`src/rtl/core_bus_adapter.sv`:
```
// Arbitrates N_CH core request channels round-robin onto one Wishbone classic master port,
// with an optional bus timeout and a configurable registered delay before the core-side ack.
module core_bus_adapter #(
    parameter int N_CH      = 2,
    parameter int DATA_W    = 32,
    parameter int ADDR_W    = 32,
    parameter int ACK_DELAY = 1,
    parameter int TIMEOUT   = 255
) (
    input  logic                         clk_core,
    input  logic                         rst_core,
    input  logic [N_CH-1:0]              ch_req,
    input  logic [N_CH-1:0]              ch_we,
    input  logic [N_CH*ADDR_W-1:0]       ch_addr,
    input  logic [N_CH*DATA_W-1:0]       ch_wdata,
    input  logic [N_CH*(DATA_W/8)-1:0]   ch_mask,
    output logic [N_CH-1:0]              ch_ack,
    output logic [N_CH-1:0]              ch_err,
    output logic [DATA_W-1:0]            ch_rdata,
    output logic                         wb_cyc,
    output logic                         wb_stb,
    output logic                         wb_we,
    output logic [ADDR_W-1:0]            wb_adr,
    output logic [DATA_W-1:0]            wb_dat_o,
    output logic [DATA_W/8-1:0]          wb_sel,
    input  logic [DATA_W-1:0]            wb_dat_i,
    input  logic                         wb_ack
);

    localparam int              SEL_W    = DATA_W / 8;
    localparam int              GW       = (N_CH > 1) ? $clog2(N_CH) : 1;
    localparam logic [GW-1:0]   LAST_CH  = GW'(N_CH - 1);
    localparam logic [15:0]     TMO_LAST = 16'(TIMEOUT - 1);
    localparam logic [1:0]      DLY      = 2'(ACK_DELAY);

    typedef enum logic [1:0] {IDLE, BUS, RESP} state_t;

    state_t          state, state_nxt;
    logic [GW-1:0]   last_grant, grant_nxt;
    logic            any_req;
    logic            tmo_hit;
    logic            resp_done;
    logic [15:0]     tmo_cnt;
    logic [1:0]      dly_cnt;
    logic            err_flag;
    logic            req_we;
    int              idx;

    // Round-robin search starting just after the last granted channel.
    always_comb begin
        any_req   = 1'b0;
        grant_nxt = last_grant;
        idx       = 0;
        for (int i = 1; i <= N_CH; i++) begin
            idx = (int'(last_grant) + i) % N_CH;
            if (!any_req && ch_req[idx[GW-1:0]]) begin
                any_req   = 1'b1;
                grant_nxt = idx[GW-1:0];
            end
        end
    end

    assign tmo_hit   = (TIMEOUT != 0) && (tmo_cnt == TMO_LAST);
    assign resp_done = (dly_cnt == DLY);

    always_ff @(posedge clk_core or posedge rst_core) begin
        if (rst_core) state <= IDLE;
        else          state <= state_nxt;
    end

    always_comb begin
        state_nxt = state;
        case (state)
            IDLE:    if (any_req) state_nxt = BUS;
            BUS:     if (wb_ack || tmo_hit) state_nxt = RESP;
            RESP:    if (resp_done) state_nxt = IDLE;
            default: state_nxt = IDLE;
        endcase
    end

    // The ack pulse comes from the last RESP cycle, so it is exactly one cycle wide.
    always_comb begin
        wb_cyc = (state == BUS);
        wb_stb = (state == BUS);
        wb_we  = (state == BUS) && req_we;
        ch_ack = '0;
        ch_err = '0;
        if (state == RESP && resp_done) begin
            ch_ack[last_grant] = 1'b1;
            ch_err[last_grant] = err_flag;
        end
    end

    always_ff @(posedge clk_core or posedge rst_core) begin
        if (rst_core) begin
            last_grant <= LAST_CH;
            req_we     <= 1'b0;
            wb_adr     <= '0;
            wb_dat_o   <= '0;
            wb_sel     <= '0;
            ch_rdata   <= '0;
            tmo_cnt    <= '0;
            dly_cnt    <= '0;
            err_flag   <= 1'b0;
        end else begin
            case (state)
                IDLE: begin
                    if (any_req) begin
                        last_grant <= grant_nxt;
                        req_we     <= ch_we[grant_nxt];
                        wb_adr     <= ch_addr[grant_nxt*ADDR_W +: ADDR_W];
                        wb_dat_o   <= ch_wdata[grant_nxt*DATA_W +: DATA_W];
                        wb_sel     <= ch_mask[grant_nxt*SEL_W +: SEL_W];
                        tmo_cnt    <= '0;
                    end
                end
                BUS: begin
                    // A slave ack in the timeout cycle still completes normally.
                    if (wb_ack) begin
                        ch_rdata <= wb_dat_i;
                        err_flag <= 1'b0;
                        dly_cnt  <= '0;
                    end else if (tmo_hit) begin
                        ch_rdata <= '0;
                        err_flag <= 1'b1;
                        dly_cnt  <= '0;
                    end else if (TIMEOUT != 0) begin
                        tmo_cnt <= tmo_cnt + 16'd1;
                    end
                end
                RESP:    dly_cnt <= dly_cnt + 2'd1;
                default: ;
            endcase
        end
    end

endmodule
```
`config.mk`:
```
export PLATFORM = asap7
export DESIGN_NAME = core_bus_adapter
export DESIGN_NICKNAME = d
export VERILOG_FILES = /design/src/rtl/core_bus_adapter.sv
export SDC_FILE = /design/constraint.sdc
export NUM_CORES = 1
export LEC_CHECK = 0
export BUFFER_PORTS_ARGS = -buffer_cell BUFx2_ASAP7_75t_R
export CORE_ASPECT_RATIO = 2
export CORE_MARGIN = 1
export CORE_UTILIZATION = 30
export CORNER = BC
export CTS_CLUSTER_DIAMETER = 30
export DETAILED_ROUTE_END_ITERATION = 6
export PLACE_DENSITY = 0.61
export SKIP_CTS_REPAIR_TIMING = 1
export SLEW_MARGIN = 20
export SYNTH_ARGS = -nofsm -noshare
export SYNTH_HDL_FRONTEND = slang
export SYNTH_SLANG_ARGS = --single-unit
```
`constraint.sdc`:
```
# times in ps, capacitances in fF
create_clock -name clk_core -period 520 [get_ports clk_core]
set_input_delay 26 -clock clk_core [delete_from_list [all_inputs] [get_ports clk_core]]
set_output_delay 26 -clock clk_core [all_outputs]
set_load 0.5 [all_outputs]
```
# Word-level counts from Yosys, hierarchy flattened
# Cells that the tools add are included.
[totals] ff_bits=123 in_bits=175 out_inout_bits=107 elab_cells=77
[classes] add_sub_neg=4 order_cmp=5 n_eq_ne=10 shift=3 muxes=29 bitwise_logic=1 n_reduce_logical=15
[ops] cell="indexed part select 64 x 7 -> 32 bit" n=2
[ops] cell="2-to-1 mux 32 bit" n=2
[ops] cell="2-to-1 mux 16 bit" n=3
[ops] cell="case mux 16 bit (2 select lines)" n=1
[ops] cell="adder 16 x 1 -> 16 bit (second input constant)" n=1
[ops] cell="equality test 16 x 8 -> 1 bit (second input constant)" n=1
[ops] cell="2-to-1 mux 2 bit" n=7
[ops] cell="2-to-1 mux 1 bit" n=13
[ops] cell="less-than comparator 1 x 2 -> 1 bit (second input constant)" n=4
[ops] cell="inequality test 2 bit (second input constant)" n=4
[ops] cell="indexed part select 8 x 4 -> 4 bit" n=1
[ops] cell="case mux 2 bit (3 select lines)" n=1
[ops] cell="AND reduction 2 bit" n=3
[ops] cell="nonzero test 2 bit" n=3
[ops] cell="equality test 2 x 1 -> 1 bit (second input constant)" n=2
[ops] cell="logical AND 1 bit" n=4
[ops] cell="case mux 2 bit (2 select lines)" n=1
[ops] cell="AND reduction 4 bit" n=1
[ops] cell="inequality test 3 x 1 -> 1 bit (second input constant)" n=1
[ops] cell="AND reduction 3 bit" n=1
[ops] cell="adder 1 bit (second input constant)" n=2
[ops] cell="adder 2 x 1 -> 2 bit (second input constant)" n=1
[ops] cell="bitwise AND 2 bit" n=1
[ops] cell="equality test 2 bit (second input constant)" n=1
[ops] cell="other kinds (6)" n=6

# Longest topological paths before layout
# Gate-level depths: netlist (run 1).
[depth] depth_word=9 mapped_depth=8 mapped_depth_nobuf=6

# Worst setup path before layout (run 1)
# Ideal clock, no wire load.
[synth_path] path_type="flip-flop to flip-flop" startpoint="reg tmo_cnt[2]" endpoint="reg ch_rdata[0]" setup_time_ps=5.7 arrival_time_ps=221.1 t_required_ps=514.3 setup_slack_ps=293.2 path_stages_with_launch=8 n_path_buf=2 synth_period_minus_slack_ps=226.8 cell_sequence="DFFASRHQNx1 -> OR4x1 -> BUFx6f -> OR4x1 -> OR5x1 -> OA21x2 -> BUFx6f -> AO32x1"
[synth_via] elab_chain_len=3
[synth_lines] element="start, declared" line="43" source="logic [15:0] tmo_cnt;"
[synth_lines] element="start signal, assigned" line="128" source="tmo_cnt <= tmo_cnt + 16'd1;"
[synth_lines] element="equality test 16 x 8 -> 1 bit" line="63" source="assign tmo_hit = (TIMEOUT != 0) && (tmo_cnt == TMO_LAST);"
[synth_lines] element="nonzero test 2 bit (no line)"
[synth_lines] element="AND reduction 2 bit (no line)"
[synth_lines] element="end signal, assigned" line="120" source="ch_rdata <= wb_dat_i;"
[synth_lines] element="end, declared" line="19" source="output logic [DATA_W-1:0] ch_rdata,"
# Every way passes these cells.
# A chain may end at the register's enable or synchronous reset.

# Final worst setup path (run 1)
[layout_path] startpoint="reg state[0]" endpoint="out wb_cyc"
[layout_via] elab_chain_len=1
[layout_lines] element="start, declared" line="38" source="state_t state, state_nxt;"
[layout_lines] element="start signal, assigned" line="68" source="else state <= state_nxt;"
[layout_lines] element="equality test 2 x 1 -> 1 bit" line="83" source="wb_cyc = (state == BUS);"
[layout_lines] element="end, declared" line="20" source="output logic wb_cyc,"
# Every way passes these cells.

==> results by group, run 1 <==
Logic synthesis
  – Syn Inst Count: 701
  – Synth warn: 1
  – Synth top area cells: DFFASRHQNx1 (49%), AOI21x1 (8.8%), OA211x2 (8.7%), INVx1 (8.7%), NAND2x1 (7.0%)
  – Register area share after synthesis: 0.4912
  – Yosys top cell by area: DFFASRHQNx1
  – Post-synth cell types: 25
  – Number of synthesized register bits: 123
  – Syn avg cell area: 0.1354 um^2
  – Synth top area share: 0.4912
  – Post-Syn Area: 94.93 um^2

Placement
  – I/O Buffers: 281
  – RD Place Congestion: 0.5654
  – Area post-placement: 122.9 um^2
  – Final HPWL DP: 1880 um

Setup path
  – Worst EP required: 494 ps
  – Reg-to-Reg End: wb_adr[12]$_DFFE_PP0P_
  – Critical Path Sink Type: output port
  – R2R Setup Slk: 220 ps
  – Crit Path Category: register to output port
  – CP Max Fanout: 37
  – Crit path arrival time: 291 ps
  – R2R depth: 7
  – Worst Setup Start Kind: register
  – Reg2Reg Launch Point: last_grant$_DFFE_PP1P_

Global route
  – Busiest grt layer: M3
  – Total track usage: 0.07730
  – First-pass GRT wire length: 3831 um
  – M4 GRT Util: 0.02943
  – Routing usage on M3: 0.1545
  – Vias in the first global route: 7311
  – M2 Use GR: 0.1528
  – Pin count of the biggest net entering global routing: 80
  – Gr ovfl total: 0

Detailed routing
  – ANT nets after route: 0
  – Final wirelength: 2628 um
  – DRT iter0 DRCs: 159
  – Via count: 8562
  – Vias per cell: 5.777
  – DRC errors left: 0
  – DR pass1 iterations: 4
  – Avg WL per Cell: 1.773 um

Power and ir drop
  – Power Density: 15150 mW/mm^2
  – Flop pwr share: 0.322
  – Clk pwr share: 0.237
  – Comb power frac: 0.441
  – P_int: 1414 uW
  – Switch Pwr: 799.0 uW
  – Final Power: 2213 uW
  – Max VDD drop: 3.907 mV
  – Leakage: 0.06961 uW
  – Sw frac: 0.3611

Clock tree
  – CTS clk-pin slew, worst paths: 11 ps
  – CTS H-Tree Depth: 4
  – Root buffer cell: BUFx8
  – Buffers from clock root to sink, at most: 2
  – CTS buffer count: 17
  – TritonCTS clock tree: done
  – Clock insertion delay at the later pin of the skew report: 59 ps
  – # clock sinks: 123

Timing
  – Period minus WS final: 316.7 ps
  – Final Max Slew Viols: 0
  – Fin Clk Skew: 4.047 ps
  – Final hold viol count: 0
  – Setup TNS: 0 ps
  – Tightest Pin Transition: 213.4 ps
  – RSZ-0062 raised after global routing: false
  – # setup viols final: 0
  – FMAX: 3158 MHz
  – Crit share post-route: 0.6090
  – Rel. slew slack: 0.3333

Die
  – Site Rows: 92
  – Core area: 311.2 um^2
  – Die X: 14.58 um
  – Initial Utilization: 0.3050
  – Io pins: 282
  – Die area: 395.9 um^2
  – Die height: 27.16 um

Final layout
  – Final Instance Area: 146.1 um^2
  – Share of cells above drive strength 1: 0.4730
  – Layout Utilization: 0.4694
  – P&R area growth vs syn: 53.86%
  – Fill count: 1629
  – Fin nets: 1460
  – N_diodes: 0

Worst hold path
  – Hold Crit Start: wb_dat_i[23]
  – Hold endpoint: ch_rdata[23]$_DFFE_PP0P_
  – Hold WC Path Type: primary input to register
  – Hold depth: 4

Run
  – Max Cap Viol: 0

Status
  – Status: finished clean
==> kinds of logic after synthesis <==
group,count (synthesis),synth area share
AND/OR/NAND/NOR,122,0.1166
flip-flops,123,0.4912
AO/OA/AOI/OAI,219,0.2654
buffers and inverters,236,0.1264
other,1,0.0004608
==> worst max path at each step <==
stage | from | end | slack, ps | cells past startpoint
5_1_grt | state[0]$_DFFE_PP0P_ | wb_cyc | 187 | 4
3_5_place_dp | tmo_cnt[2]$_DFFE_PP0P_ | tmo_cnt[6]$_DFFE_PP0P_ | 250 | 6
3_3_place_gp | tmo_cnt[2]$_DFFE_PP0P_ | tmo_cnt[8]$_DFFE_PP0P_ | 254 | 6
4_1_cts | state[0]$_DFFE_PP0P_ | wb_cyc | 200 | 4
2_1_floorplan | rst_core | last_grant$_DFFE_PP1P_ | 174 | 1
6_report | state[0]$_DFFE_PP0P_ | wb_cyc | 203 | 4
==> per-layer routing <==
metal	wire, um	vias up
M1	-	3337
M2	873	4565
M3	1329	507
M4	245	153
M5	179	0
M6	0	0
M7	0	-
==> cell type report <==
type,instances,area (um^2),share of cell area
Sequential cell,123,46.63,0.3192
Tap cell,184,5.365,0.03673
Clock buffer,17,5.307,0.03633
Multi-Input combinational cell,341,36.26,0.2483
Inverter,189,8.296,0.05680
Tie cell,123,5.380,0.03683
Clock inverter,15,2.624,0.01797
Timing Repair Buffer,490,36.20,0.2479
==> cells in the mapped netlist <==
library cell and count:
INVx1 189, DFFASRHQNx1 123, NAND2x1 76, AOI21x1 72
OA211x2 71, BUFx2 42, AO32x1 38, OAI21x1 14
AO21x1 12, OR4x1 9, OA21x2 8, OR3x1 8
NOR2x1 7, AND2x2 6, OR2x2 6, BUFx6f 4
AND3x1 3, AOI22x1 3, AND4x1 2, NOR3x1 2
OR5x1 2, AND5x1 1, AO221x1 1, BUFx3 1
TIEHIx1 1
==> state kept, by name, indices dropped and copies added, names as in the netlist <==
name	flops
ch_rdata	32
dly_cnt	2
err_flag	1
last_grant	1
req_we	1
state	2
tmo_cnt	16
wb_adr	32
wb_dat_o	32
wb_sel	4
==> per-stage QoR <==
stage / std cells / worst slack, ps / hold slack [ps]
floorplan: 823 / 173.6 / 30.55
global placement: 1245 / 253.7 / 38.97
detailed placement: 1245 / 249.8 / 39.30
CTS: 1277 / 199.7 / -23.50
global route: 1482 / 187.5 / 0.4627
finish: 1482 / 203.3 / 3.824
==> worst max-delay path, cell delays in order (launching register included) <==
cell,delay (ps)
DFFASRHQNx1,50
INVx1,24
NAND2x1,31
INVx1,74
BUFx2,38
==> placed cells by master, fill, tap and decap left out, types with 6 or more instances in the layout <==
cell and instances:
TIEHIx1 123, OR2x2 6, OR3x1 8, BUFx16f 17, INVx1 188, AO21x1 12
OA211x2 71, OA21x2 8, AO32x1 38, DFFASRHQNx1 123, OAI21x1 14, INVx5 6
AND2x2 6, BUFx2 485, NOR2x1 7, AOI21x1 72, NAND2x1 76, OR4x1 9
==> power groups by stage <==
stage	Sequential, uW	Clock, uW	Combinational (uW)
after CTS	715	533	874
after detailed placement	722	0	872
after global placement	719	0	868
after global routing	724	546	1030
final	713	524	976
after floorplan	703	0	629
No activity file was read; power rests on OpenSTA's default activity.
==> run 2: changes to the inputs <==
==> constraint.sdc (replaced) <==
# times in ps, capacitances in fF
create_clock -name clk_core -period 310 [get_ports clk_core]
set_input_delay 15.5 -clock clk_core [delete_from_list [all_inputs] [get_ports clk_core]]
set_output_delay 15.5 -clock clk_core [all_outputs]
set_load 0.5 [all_outputs]
==> results by group, run 2 (synthesis gave the netlist of run 1 again) <==
Status
  – Violated checks: hold timing
  – Status: finished, violations left

Die
  – Die area: 395.9 um^2
  – Site Rows: 92
  – Die height: 27.16 um
  – Die X: 14.58 um
  – Io pins: 282
  – Core area: 311.2 um^2
  – Initial Utilization: 0.3050

Power and ir drop
  – Max VDD drop: 5.903 mV
  – Leakage: 0.07319 uW
  – Sw frac: 0.3505
  – Final Power: 3970 uW
  – Power Density: 26280 mW/mm^2
  – Comb power frac: 0.461
  – Flop pwr share: 0.302
  – P_int: 2578 uW
  – Clk pwr share: 0.236
  – Switch Pwr: 1392 uW

Final layout
  – Fill count: 1620
  – P&R area growth vs syn: 59.13%
  – Fin nets: 1524
  – Layout Utilization: 0.4854
  – Share of cells above drive strength 1: 0.4978
  – Top flop regs: ch_rdata: 32 flops, wb_adr: 32 flops, wb_dat_o: 32 flops
  – Most frequent cells in the layout: BUFx2 (542), INVx1 (188), DFFASRHQNx1 (123), TIEHIx1 (123), NAND2x1 (76)
  – N_diodes: 0
  – Fin cells: 1546
  – Commonest non-fill, non-tap cell in the layout: BUFx2

Setup path
  – Crit Path Category: register to output port
  – Max stage delay on crit path: 52 ps
  – Crit path depth: 5
  – CP top delay family: buffers and inverters
  – Worst Setup Start Kind: register
  – Worst-path cell chain: INVx1 -> NAND2x1 -> INVx1 -> BUFx3 -> BUFx2
  – Critical Path Sink Type: output port
  – Critical path's most frequent cell: INVx1
  – CP Max Fanout: 36
  – Crit path arrival time: 263 ps
  – R2R depth: 8
  – Worst EP required: 295 ps
  – Highest-delay cell along the critical path: DFFASRHQNx1
  – Crit path buf inv count: 4

Clock tree
  – Root buffer cell: BUFx8
  – # clock sinks: 123
  – CTS buffer count: 17
  – CTS clk-pin slew, worst paths: 10 ps
  – TritonCTS clock tree: done
  – CTS H-Tree Depth: 4
  – Clock insertion delay at the later pin of the skew report: 59 ps
  – Buffers from clock root to sink, at most: 2

Detailed routing
  – DRT iter0 DRCs: 182
  – Via count: 8802
  – Avg WL per Cell: 1.781 um
  – DR pass1 iterations: 4
  – DRC errors left: 0
  – Final wirelength: 2753 um
  – M2 wire length: 863 um
  – ANT nets after route: 0
  – Vias per cell: 5.693
  – DR WL M3: 1445 um
  – Wire length on M4: 269 um

Run
  – Max Cap Viol: 0

Timing
  – Rel. slew slack: 0.5306
  – Tightest Pin Transition: 150.2 ps
  – Period minus WS final: 278.3 ps
  – Final hold viol count: 30
  – RSZ-0062 raised after global routing: false
  – Final Max Slew Viols: 0
  – Setup TNS: 0 ps
  – Final WS setup: 31.70 ps
  – Crit share post-route: 0.8978
  – Worst hold margin: -16.52 ps
  – Fin Clk Skew: 4.529 ps
  – FMAX: 3593 MHz
  – # setup viols final: 0

Placement
  – Inst Count DP: 1253
  – RD Place Congestion: 0.5697
  – I/O Buffers: 281
  – Post-Place Worst Slack: 61.04 ps
  – Final HPWL DP: 1912 um

Global route
  – Vias in the first global route: 7486
  – Pin count of the biggest net entering global routing: 72
  – First-pass GRT wire length: 3906 um
  – Total track usage: 0.07899
  – Gr ovfl total: 0

Worst hold path
  – Hold depth: 4
  – Hold WC Path Type: primary input to register
[run 2: cell types whose count changed in the layout (fill, tap and decap cells not counted), sizes merged]
cell / change
CKINVDC: -1
INV: -3
BUF: +68
[run 2: final timing paths]
kind | from | endpoint | slack (ps)
max in group asynchronous | rst_core | wb_adr[6]$_DFFE_PP0P_ | 223
worst max register to register | last_grant$_DFFE_PP1P_ | wb_adr[9]$_DFFE_PP0P_ | 36
min in group asynchronous | rst_core | wb_adr[23]$_DFFE_PP0P_ | 6
worst min-delay path | ch_wdata[59] | wb_dat_o[27]$_DFFE_PP0P_ | -17
worst max-delay path | state[0]$_DFFE_PP0P_ | wb_stb | 32
worst min register to register | wb_adr[6]$_DFFE_PP0P_ | wb_adr[6]$_DFFE_PP0P_ | 39
[run 2: power by group through the flow]
stage          Sequential [uW]  Clock (uW)  Combinational (uW)
2_1_floorplan             1180           0                1060
3_3_place_gp              1210           0                1470
3_5_place_dp              1210           0                1480
4_1_cts                   1200         953                1480
5_1_grt                   1220         974                1930
6_report                  1200         938                1830
[run 2: cell type report]
type	count	area, um^2	area share
multi-input cells	341	36.26	0.2400
inverters	189	8.296	0.05492
flip-flops and latches	123	46.63	0.3087
well taps	184	5.365	0.03552
clock buffers	21	6.240	0.04131
tie cells	123	5.380	0.03561
clock inverters	11	1.983	0.01313
repair buffers	554	40.91	0.2708
[run 2: stage by stage]
stage | instance area [um^2] | hold slack [ps]
5_1_grt | 151.1 | -17.36
6_report | 151.1 | -16.52
2_1_floorplan | 100.3 | 20.05
4_1_cts | 132.0 | -34.46
3_5_place_dp | 123.8 | 32.31
3_3_place_gp | 123.8 | 31.95
[run 2: tightest hold or removal path: stages]
cell and delay, ps:
BUFx2 10, INVx1 4, OA211x2 18, AOI21x1 5
[run 2: metal layers]
| metal | up-vias | share of wire | track usage |
|---|---|---|---|
| M7 | - | 0 | 0 |
| M6 | 0 | 0 | 0 |
| M5 | 0 | 0.064 | 0.04245 |
| M4 | 151 | 0.098 | 0.03355 |
| M3 | 502 | 0.52 | 0.1655 |
| M2 | 4684 | 0.31 | 0.1458 |
| M1 | 3465 | - | - |
